### config.mk
export PLATFORM = asap7
export DESIGN_NAME = apb_arb_master
export DESIGN_NICKNAME = d
export VERILOG_FILES = /design/src/rtl/apb_pkg.sv /design/src/rtl/rr_arb2.sv /design/src/rtl/apb_arb_master.sv
export SDC_FILE = /design/constraint.sdc
export NUM_CORES = 1
export LEC_CHECK = 0
export BUFFER_PORTS_ARGS = -buffer_cell BUFx2_ASAP7_75t_R
export CAP_MARGIN = 20
export CORE_ASPECT_RATIO = 0.5
export CORE_MARGIN = 0.75
export CORE_UTILIZATION = 47
export CORNER = TC
export CTS_BUF_LIST = BUFx16f_ASAP7_75t_R
export CTS_CLUSTER_SIZE = 28
export DETAILED_ROUTE_END_ITERATION = 10
export PLACE_DENSITY = 0.81
export SYNTH_ARGS = -nofsm -noshare
export SYNTH_HDL_FRONTEND = slang
export SYNTH_SLANG_ARGS = --single-unit
### constraint.sdc
# times in ps, capacitances in fF
create_clock -name pclk -period 353 [get_ports pclk]
set_clock_uncertainty 20 [all_clocks]
set_input_delay 35.3 -clock pclk [delete_from_list [all_inputs] [get_ports pclk]]
set_output_delay 35.3 -clock pclk [all_outputs]
set_load 0.5 [all_outputs]
### src/rtl/apb_pkg.sv
// Shared types and default widths for the arbitrated APB master.
package apb_pkg;

  localparam int unsigned DefaultAddrW = 32;
  localparam int unsigned DefaultDataW = 32;

  typedef enum logic [1:0] {
    StIdle,
    StSetup,
    StAccess
  } apb_state_e;

endpackage

### src/rtl/rr_arb2.sv
// Two-way round-robin selector: the requester named by ptr_i wins a tie.
module rr_arb2 (
  input  logic [1:0] req_i,
  input  logic       ptr_i,
  output logic [1:0] gnt_o
);

  logic alt;
  assign alt = ~ptr_i;

  always_comb begin
    gnt_o = 2'b00;
    if (req_i[ptr_i]) begin
      gnt_o[ptr_i] = 1'b1;
    end else if (req_i[alt]) begin
      gnt_o[alt] = 1'b1;
    end
  end

endmodule

### src/rtl/apb_arb_master.sv
// APB master shared by two requesters, round-robin arbitrated, with an ACCESS timeout.
module apb_arb_master
  import apb_pkg::*;
#(
  parameter int unsigned ADDR_W  = DefaultAddrW,
  parameter int unsigned DATA_W  = DefaultDataW,
  parameter int unsigned TIMEOUT = 16
) (
  input  logic                pclk,
  input  logic                preset,
  input  logic [1:0]          req_i,
  input  logic [1:0]          cmd_write_i,
  input  logic [2*ADDR_W-1:0] cmd_addr_i,
  input  logic [2*DATA_W-1:0] cmd_wdata_i,
  output logic [1:0]          gnt_o,
  output logic [1:0]          done_o,
  output logic                err_o,
  output logic [DATA_W-1:0]   rdata_o,
  output logic                psel_o,
  output logic                penable_o,
  output logic                pwrite_o,
  output logic [ADDR_W-1:0]   paddr_o,
  output logic [DATA_W-1:0]   pwdata_o,
  input  logic [DATA_W-1:0]   prdata_i,
  input  logic                pready_i
);

  localparam int unsigned CntW = $clog2(TIMEOUT + 1);

  apb_state_e        state_q;
  logic              ptr_q;
  logic              sel_q;
  logic [CntW-1:0]   cnt_q;
  logic [1:0]        gnt_q;
  logic [1:0]        done_q;
  logic              err_q;
  logic [DATA_W-1:0] rdata_q;
  logic              psel_q;
  logic              penable_q;
  logic              pwrite_q;
  logic [ADDR_W-1:0] paddr_q;
  logic [DATA_W-1:0] pwdata_q;

  logic [1:0] arb_gnt;
  logic       arb_idx;

  rr_arb2 u_rr_arb2 (
    .req_i (req_i),
    .ptr_i (ptr_q),
    .gnt_o (arb_gnt)
  );

  assign arb_idx = arb_gnt[1];

  always_ff @(posedge pclk) begin
    if (preset) begin
      state_q   <= StIdle;
      ptr_q     <= 1'b0;
      sel_q     <= 1'b0;
      cnt_q     <= '0;
      gnt_q     <= '0;
      done_q    <= '0;
      err_q     <= 1'b0;
      rdata_q   <= '0;
      psel_q    <= 1'b0;
      penable_q <= 1'b0;
      pwrite_q  <= 1'b0;
      paddr_q   <= '0;
      pwdata_q  <= '0;
    end else begin
      // Completion flags are single-cycle pulses.
      done_q <= '0;
      err_q  <= 1'b0;
      unique case (state_q)
        StIdle: begin
          if (|req_i) begin
            state_q  <= StSetup;
            psel_q   <= 1'b1;
            gnt_q    <= arb_gnt;
            sel_q    <= arb_idx;
            ptr_q    <= ~arb_idx;
            cnt_q    <= '0;
            pwrite_q <= cmd_write_i[arb_idx];
            paddr_q  <= cmd_addr_i[arb_idx*ADDR_W +: ADDR_W];
            pwdata_q <= cmd_wdata_i[arb_idx*DATA_W +: DATA_W];
          end
        end
        StSetup: begin
          state_q   <= StAccess;
          penable_q <= 1'b1;
          gnt_q     <= '0;
        end
        StAccess: begin
          // A ready slave wins over a timeout landing in the same cycle.
          if (pready_i || (cnt_q == CntW'(TIMEOUT - 1))) begin
            state_q   <= StIdle;
            psel_q    <= 1'b0;
            penable_q <= 1'b0;
            done_q    <= sel_q ? 2'b10 : 2'b01;
            err_q     <= ~pready_i;
            rdata_q   <= (pready_i && !pwrite_q) ? prdata_i : '0;
          end else begin
            cnt_q <= cnt_q + CntW'(1);
          end
        end
        default: state_q <= StIdle;
      endcase
    end
  end

  assign gnt_o     = gnt_q;
  assign done_o    = done_q;
  assign err_o     = err_q;
  assign rdata_o   = rdata_q;
  assign psel_o    = psel_q;
  assign penable_o = penable_q;
  assign pwrite_o  = pwrite_q;
  assign paddr_o   = paddr_q;
  assign pwdata_o  = pwdata_q;

endmodule

==> results.txt, run 1 <==
status = finished, final reports clean
GRT Total Usage = 11.3%
R2R cell count = 5
vias in the first global route = 6119
CTS resizes = 0
Remaining Overflow, GRT = 0
CTS H-Tree Depth = 4
fmax = 3.11 GHz
Crit Reg-Reg Endpoint = pwdata_o[30]$_SDFFE_PP0P_
Comb power frac = 17.0%
Final setup viols = 0
Slew Limit Fails = 0
Distinct cells, synth = 22
I/O pins = 271
total CTS buffers = 17
worst path required time = 384 ps
Yosys warning total = 1
Hold Crit Class = in2reg
pwr dens = 12300 nW/um2
clk root buf = BUFx16f
Sw Pwr = 291 uW
post-DR vias/cell = 6.88
crit end category = flop
worst hold path depth = 3
post-layout net count = 977
Seq pwr share = 35.5%
CP Launch Type = flop
DR iter-0 viols = 134
top-count cell post-synth = INVx1
Synth area leaders = DFFHQNx1 49%, AO222x2 17%, AND2x2 9.1%
Pint = 926 uW
via count = 6088
Setup WS post-layout = 31.7 ps
Post-DP HPWL = 1.19 mm
cell taking the most area after synthesis = DFFHQNx1
Hold Fails Final Rpt = 0
VDD IR-drop max = 8780 uV
Total Wirelength = 1.71 mm
worst hold path startpoint = cmd_wdata_i[20]
flop2flop setup slack = 32 ps
mean post-synth cell area = 0.140 um2
commonest cells in the netlist = 116 x INVx1, 113 x DFFHQNx1, 70 x AND2x2
Leakage = 92.8 nW
largest fanout on the critical path = 68
growth of design area from synthesis to finish = 45.8%
Hold EP = pwdata_o[20]$_SDFFE_PP0P_
cell row count = 31
first-pass GRT wire length = 2.70 mm
antenna cell count = 0
predominant post-synthesis flop cell = DFFHQNx1
Mapped Cells = 484
die width = 18.5 um
drt first pass iters = 4
post-synthesis sequential area ratio = 48.7%
Synth Register Bits = 113
core area = 142 um2
worst-margin pin slew = 181 ps
Power, Total = 1.22 mW
TritonCTS Sinks = 113
RSZ-0062 raised after global routing = false
Final TNS setup = 0 ps
Filler Cell Count = 649
Arr. time, crit path = 352 ps
antenna viol nets, final = 0
Netlist Area Pre-Place = 67.6 um2
Starting Density = 47.7%
Post-synth ARST share = 0%
largest net degree at the start of global routing = 69
clock latency on the worst-skew pair = 59 ps
die extent in y = 9.98 um
DIE AREA = 184 um2
Final Cycle Share = 91.0%
clock-pin transition on the worst setup and hold timing paths = 11 ps
Max clock buf depth = 2
clock network power share = 47.5%
Setup Crit Path Kind = reg2reg
Place WS = 61.8 ps
fin crit period = 321 ps
Synth top area share = 48.7%
port bufs = 270
Reg-to-Reg Start = state_q[1]$_SDFFE_PP0P_
DRC viols = 0
Rel. slew slack = 43.5%
CTS tree = built
Routed WL per cell = 1.93 um
syn nets = 651
Final GP Congestion = 0.585
Switching Share = 23.9%
Max Cap Violations = 0
share of cells above drive strength 1 = 64.3%
-- cell usage in the layout (no fill, tap or decap), drive strengths merged, types with 2 or more instances in the layout --
master and count:
NOR2 7, AND4 4, NAND2 3, AND3 3, AO21 3, OAI21 2
AO222 65, AND2 70, AO32 33, DFFHQN 113, OR4 6, INV 129
OA21 9, OA211 4, BUF 367
-- power by group through the flow --
stage | combinational [mW] | sequential [mW] | clock (mW)
final | 0.207 | 0.432 | 0.578
after CTS | 0.205 | 0.432 | 0.582
after floorplan | 0.133 | 0.440 | 0
after global placement | 0.192 | 0.441 | 0
after detailed placement | 0.193 | 0.441 | 0
after global routing | 0.217 | 0.433 | 0.594
-- layer usage --
metal | GRT usage [%] | wire (um) | share of wire, % | vias to the layer above
M7 | 0 | 0 | 0 | -
M6 | 0 | 0 | 0 | 0
M5 | 6.25 | 165 | 9.6 | 0
M4 | 3.97 | 175 | 10 | 208
M3 | 23.2 | 825 | 48 | 488
M2 | 21.9 | 545 | 32 | 3024
M1 | - | - | - | 2368
-- worst max path at each step --
stage,start,endpoint,cells after the start
final,state_q[1]$_SDFFE_PP0P_,pwdata_o[30]$_SDFFE_PP0P_,5
after global routing,state_q[1]$_SDFFE_PP0P_,pwdata_o[30]$_SDFFE_PP0P_,5
after CTS,cnt_q[1]$_SDFFE_PP0P_,rdata_o[3]$_SDFFE_PP0P_,4
after detailed placement,state_q[1]$_SDFFE_PP0P_,pwdata_o[28]$_SDFFE_PP0P_,5
after global placement,cnt_q[1]$_SDFFE_PP0P_,rdata_o[5]$_SDFFE_PP0P_,4
after floorplan,state_q[1]$_SDFFE_PP0P_,paddr_o[10]$_SDFFE_PP0P_,7
-- layout make-up --
cell class	instances	area (um2)	area share, %
clock buffers	19	6.09	6.18
clock inverters	13	1.01	1.02
inverters	116	5.09	5.16
multi-input cells	214	26.1	26.4
flip-flops and latches	113	33.0	33.4
well taps	62	1.81	1.83
repair buffers	348	25.6	26.0
-- repair_timing --
action                                 4_1_cts  5_1_grt
setup buffers                                0        0
hold buffers                                62        8
endpoints found under the hold margin       42        8
-- worst max-delay path: stages, from the launching register on --
cell      delay [ps]
DFFHQNx1          67
AND2x2            34
OA211x2           38
BUFx6f            31
AO222x2           68
AND2x2            21
-- cell families (layout without fill, tap and decap cells) --
group / after synthesis / count (layout) / synth area share, %
AOI/OAI and AO/OA: 119 / 119 / 26.0
buffers and inverters: 157 / 496 / 12.7
DFF: 113 / 113 / 48.7
and+or+nand+nor: 95 / 95 / 12.5
-- registers in the layout, indices dropped and copies added, names as in the netlist, 2 cells and up --
register  cells
cnt_q         5
done_o        2
gnt_o         2
paddr_o      32
pwdata_o     32
rdata_o      32
state_q       2
-- stage by stage --
| stage | cell area [um2] | hold WS (ps) | cells | utilization [%] |
|---|---|---|---|---|
| final | 98.6 | 1.10 | 885 | 69.5 |
| after global routing | 98.6 | 0.0827 | 885 | 69.5 |
| after CTS | 98.0 | 0.00837 | 877 | 69.1 |
| after detailed placement | 86.4 | 41.7 | 783 | 60.9 |
| after global placement | 86.4 | 41.6 | 783 | 60.9 |
| after floorplan | 67.6 | 22.6 | 484 | - |
Power figures use the tool's default switching activity.
==> run 2, diff against run 1 <==
- CTS_BUF_LIST: BUFx16f_ASAP7_75t_R -> not set
- MAX_ROUTING_LAYER: not set -> M5
==> results.txt, run 2 (synthesis gave the netlist of run 1 again) <==
fin crit period = 365 ps
Hold EP = ptr_q$_SDFFE_PP0P_
Max clock buf depth = 2
flop2flop setup slack = -12 ps
DIE AREA = 184 um2
post-DR vias/cell = 6.73
Post-DP HPWL = 1.16 mm
largest net degree at the start of global routing = 69
status = finished with violations
failing checks = setup timing
Arr. time, crit path = 421 ps
core area = 142 um2
worst-margin pin slew = 183 ps
Slew Limit Fails = 0
CTS tree = built
Rel. slew slack = 42.8%
Total Wirelength = 2.37 mm
worst hold path depth = 4
antenna viol nets, final = 0
Max Cap Violations = 0
Routed WL per cell = 2.00 um
die extent in y = 9.98 um
most frequent cells in the layout = 635 x BUFx2, 115 x INVx1, 113 x DFFHQNx1
port bufs = 270
Place WS = 61.6 ps
post-layout net count = 1272
Final Cycle Share = 103%
Crit Reg-Reg Endpoint = pwdata_o[29]$_SDFFE_PP0P_
Starting Density = 47.7%
clk root buf = BUFx4
CP Launch Type = flop
# hold bufs at CTS = 167
cell row count = 31
TritonCTS Sinks = 113
Setup WS post-layout = -12.2 ps
Remaining Overflow, GRT = 0
share of cells above drive strength 1 = 73.9%
Hold Crit Class = in2reg
DRC viols = 0
crit end category = flop
vias in the first global route = 6646
first-pass GRT wire length = 3.02 mm
worst path required time = 409 ps
GRT Total Usage = 16.5%
non-filler cells, final = 1180
Post-CTS Setup Inserts = 0
Setup Crit Path Kind = reg2reg
largest fanout on the critical path = 68
worst hold path startpoint = req_i[1]
R2R cell count = 7
growth of design area from synthesis to finish = 75.0%
Final GP Congestion = 0.628
CTS H-Tree Depth = 4
drt first pass iters = 4
Final setup viols = 38
clock-pin transition on the worst setup and hold timing paths = 15 ps
most common cell after layout, fill and taps aside = BUFx2
die width = 18.5 um
fmax = 2.74 GHz
Leakage = 114 nW
Reg-to-Reg Start = state_q[0]$_SDFFE_PP0P_
pwr dens = 9870 nW/um2
clock latency on the worst-skew pair = 82 ps
DR iter-0 viols = 287
I/O pins = 271
Post-Place Cells = 783
Hold Fails Final Rpt = 0
antenna cell count = 0
via count = 7942
total CTS buffers = 17
CTS resizes = 0
VDD IR-drop max = 4890 uV
[run 2: cell types whose count changed in the layout (fill, tap and decap cells not counted), moves of 2 or more]
cell / before / now
BUFx2: 340 / 635
BUFx16f: 19 / 0
BUFx10: 0 / 16
INVx2: 4 / 1
INVx1: 117 / 115
INVx3: 3 / 5
[run 2: worst max path at each step]
stage	startpoint	endpoint	slack, ps	depth (start not counted)
2_1_floorplan	state_q[1]$_SDFFE_PP0P_	paddr_o[10]$_SDFFE_PP0P_	77	7
3_3_place_gp	cnt_q[1]$_SDFFE_PP0P_	rdata_o[30]$_SDFFE_PP0P_	64	4
3_5_place_dp	state_q[1]$_SDFFE_PP0P_	pwdata_o[27]$_SDFFE_PP0P_	62	5
4_1_cts	state_q[1]$_SDFFE_PP0P_	paddr_o[4]$_SDFFE_PP0P_	24	7
5_1_grt	state_q[0]$_SDFFE_PP0P_	pwdata_o[30]$_SDFFE_PP0P_	-14	7
6_report	state_q[0]$_SDFFE_PP0P_	pwdata_o[29]$_SDFFE_PP0P_	-12	7
[run 2: routing by layer]
metal | vias up | GRT usage (%) | routed length, um
M1 | 2958 | - | -
M2 | 4021 | 23.7 | 693
M3 | 734 | 26.9 | 1210
M4 | 229 | 4.48 | 242
M5 | 0 | 7.20 | 216
M6 | 0 | - | 0
M7 | - | - | 0
[run 2: critical path: stages, from the launching register on]
cell and delay (ps):
DFFHQNx1 70, AND2x2 36, OA211x2 38, BUFx6f 32
AO222x2 68, BUFx2 20, AND2x2 18, BUFx2 19
[run 2: area by class of cell]
| type | instances | area (um2) |
|---|---|---|
| inverter | 116 | 5.09 |
| clock buffer | 19 | 3.92 |
| sequential | 113 | 33.0 |
| timing repair buffer | 643 | 47.1 |
| tap | 62 | 1.81 |
| multi-input combinational | 214 | 26.1 |
| fill | 514 | 23.5 |
| clock inverter | 13 | 1.43 |
[run 2: power by group]
part | internal, mW | switching (mW) | leakage [nW] | total [mW]
registers | 0.420 | 0.0101 | 25.2 | 0.430
clock network | 0.251 | 0.187 | 7.36 | 0.438
logic | 0.186 | 0.114 | 81.7 | 0.300
[run 2: metrics by stage]
stage	area (um2)	setup TNS [ps]	util (%)	power (mW)	hold WS, ps
6_report	118	-232	83.4	1.17	6.54
3_3_place_gp	86.4	0	60.9	0.633	41.6
5_1_grt	118	-317	83.4	1.19	5.27
4_1_cts	104	0	73.2	1.09	-23.8
2_1_floorplan	67.6	0	-	0.572	22.6
3_5_place_dp	86.4	0	60.9	0.634	41.6
==> run 3, diff against run 2 <==
- GPL_TIMING_DRIVEN: not set -> 0
==> results.txt, run 3 (synthesis gave the netlist of run 1 again) <==
largest fanout on the critical path = 10
growth of design area from synthesis to finish = 79.3%
Post-CTS Setup Inserts = 0
port bufs = 269
fin crit period = 350 ps
post-DR vias/cell = 6.64
Seq pwr share = 35.9%
Post-Place Cells = 815
CTS tree = built
Comb power frac = 26.1%
cell row count = 31
Final Cycle Share = 99.2%
CTS H-Tree Depth = 4
die extent in y = 9.98 um
Pint = 882 uW
post-layout net count = 1302
clock network power share = 38.0%
Final TNS setup = 0 ps
Design Area, Final = 121 um2
Reg-to-Reg Start = state_q[1]$_SDFFE_PP0P_
Total Wirelength = 2.49 mm
non-filler cells, final = 1210
Sw Pwr = 318 uW
CP max-delay cell = DFFHQNx1
Max clock buf depth = 2
antenna cell count = 0
Power, Total = 1.20 mW
Final GP Congestion = 0.632
pwr dens = 9890 nW/um2
R2R cell count = 8
crit end category = flop
flop2flop setup slack = 3 ps
Leakage = 118 nW
Final setup viols = 0
status = finished, final reports clean
Crit Reg-Reg Endpoint = paddr_o[16]$_SDFFE_PP0P_
clock-pin transition on the worst setup and hold timing paths = 15 ps
via count = 8040
hold_ws = 0.860 ps
Rel. slew slack = 80.9%
DIE AREA = 184 um2
CP Cell Sequence = AND2x2, AND3x1, BUFx2, BUFx2, AO222x2, BUFx2, AND2x2, BUFx2
I/O pins = 271
first-pass GRT wire length = 3.10 mm
# hold bufs at CTS = 171
share of cells above drive strength 1 = 74.5%
Worst Setup SP = state_q[1]$_SDFFE_PP0P_
Hold Crit Class = in2reg
TritonCTS Sinks = 113
GRT Total Usage = 17.1%
clk root buf = BUFx4
Arr. time, crit path = 399 ps
vias in the first global route = 6930
antenna viol nets, final = 0
Max Cap Violations = 0
Remaining Overflow, GRT = 0
Routed WL per cell = 2.06 um
most frequent cells in the layout = 665 x BUFx2, 116 x INVx1, 113 x DFFHQNx1
CP endpoint = paddr_o[16]$_SDFFE_PP0P_
CP Launch Type = flop
Filler Cell Count = 525
most frequent cell on the critical path = BUFx2
Setup Crit Path Kind = reg2reg
DRC viols = 0
worst path required time = 402 ps
Hold Fails Final Rpt = 0
total CTS buffers = 17
Slew Limit Fails = 0
DR iter-0 viols = 228
drt first pass iters = 4
Post-DP HPWL = 1.30 mm
core area = 142 um2
die width = 18.5 um
VDD IR-drop max = 4740 uV
worst-margin pin slew = 61.0 ps
clock latency on the worst-skew pair = 84 ps
delay of the slowest critical-path stage = 75 ps
CTS resizes = 0
largest net degree at the start of global routing = 17
Switching Share = 26.5%
Starting Density = 47.7%
most common cell after layout, fill and taps aside = BUFx2
fmax = 2.86 GHz
placed instance area = 89.1 um2
run 3: changes by cell type in the layout (fill, tap and decap cells not counted), sizes merged:
| cell | delta |
|---|---|
| INV | -2 |
| CKINVDC | +1 |
| BUF | +31 |
run 3: through the flow:
| stage | util [%] | setup slack [ps] |
|---|---|---|
| 2_1_floorplan | - | 76.9 |
| 3_3_place_gp | 62.7 | 51.3 |
| 3_5_place_dp | 62.7 | 50.5 |
| 4_1_cts | 75.6 | 19.4 |
| 5_1_grt | 85.5 | -4.60 |
| 6_report | 85.5 | 2.89 |
run 3: per-layer routing:
layer  share of wire (%)  up-vias  GRT usage (%)  routed length (um)
M1                     -     3018              -                   -
M2                    29     4047           24.8                 725
M3                    52      752           27.5                1280
M4                    11      223           4.40                 264
M5                   8.7        0           7.82                 217
M6                     0        0              -                   0
M7                     0        -              -                   0
run 3: area by class of cell:
class | instances | area, um2 | area share, %
tap | 62 | 1.81 | 1.49
clock buffer | 20 | 4.21 | 3.47
multi-input combinational | 214 | 26.1 | 21.5
clock inverter | 12 | 1.55 | 1.27
inverter | 116 | 5.07 | 4.18
buffer | 41 | 3.54 | 2.92
timing repair buffer | 632 | 46.1 | 38.0
sequential | 113 | 33.0 | 27.2
run 3: power by group through the flow:
stage | Clock, mW | Sequential (mW) | Combinational (mW)
floorplan | 0 | 0.440 | 0.133
global placement | 0 | 0.441 | 0.204
detailed placement | 0 | 0.441 | 0.206
CTS | 0.452 | 0.430 | 0.243
global route | 0.468 | 0.431 | 0.324
finish | 0.456 | 0.431 | 0.313
run 3: how the worst min path moves through the flow:
stage | slack, ps | end | from | depth (start not counted)
after global routing | -0.6 | state_q[0]$_SDFFE_PP0P_ | req_i[1] | 3
after CTS | -24 | pwdata_o[16]$_SDFFE_PP0P_ | cmd_wdata_i[16] | 3
after global placement | 41 | cnt_q[3]$_SDFFE_PP0P_ | preset | 2
after detailed placement | 41 | cnt_q[3]$_SDFFE_PP0P_ | preset | 2
final | 0.9 | state_q[0]$_SDFFE_PP0P_ | req_i[1] | 3
after floorplan | 23 | err_o$_SDFF_PP0_ | pready_i | 2
run 3: worst max-delay path, delay by kind of cell, from the launching register on:
| family | cells | cell delay [ps] |
|---|---|---|
| buffers and inverters | 4 | 113 |
| and+or+nand+nor | 3 | 89 |
| AOI/OAI and AO/OA | 1 | 35 |
| DFF | 1 | 75 |
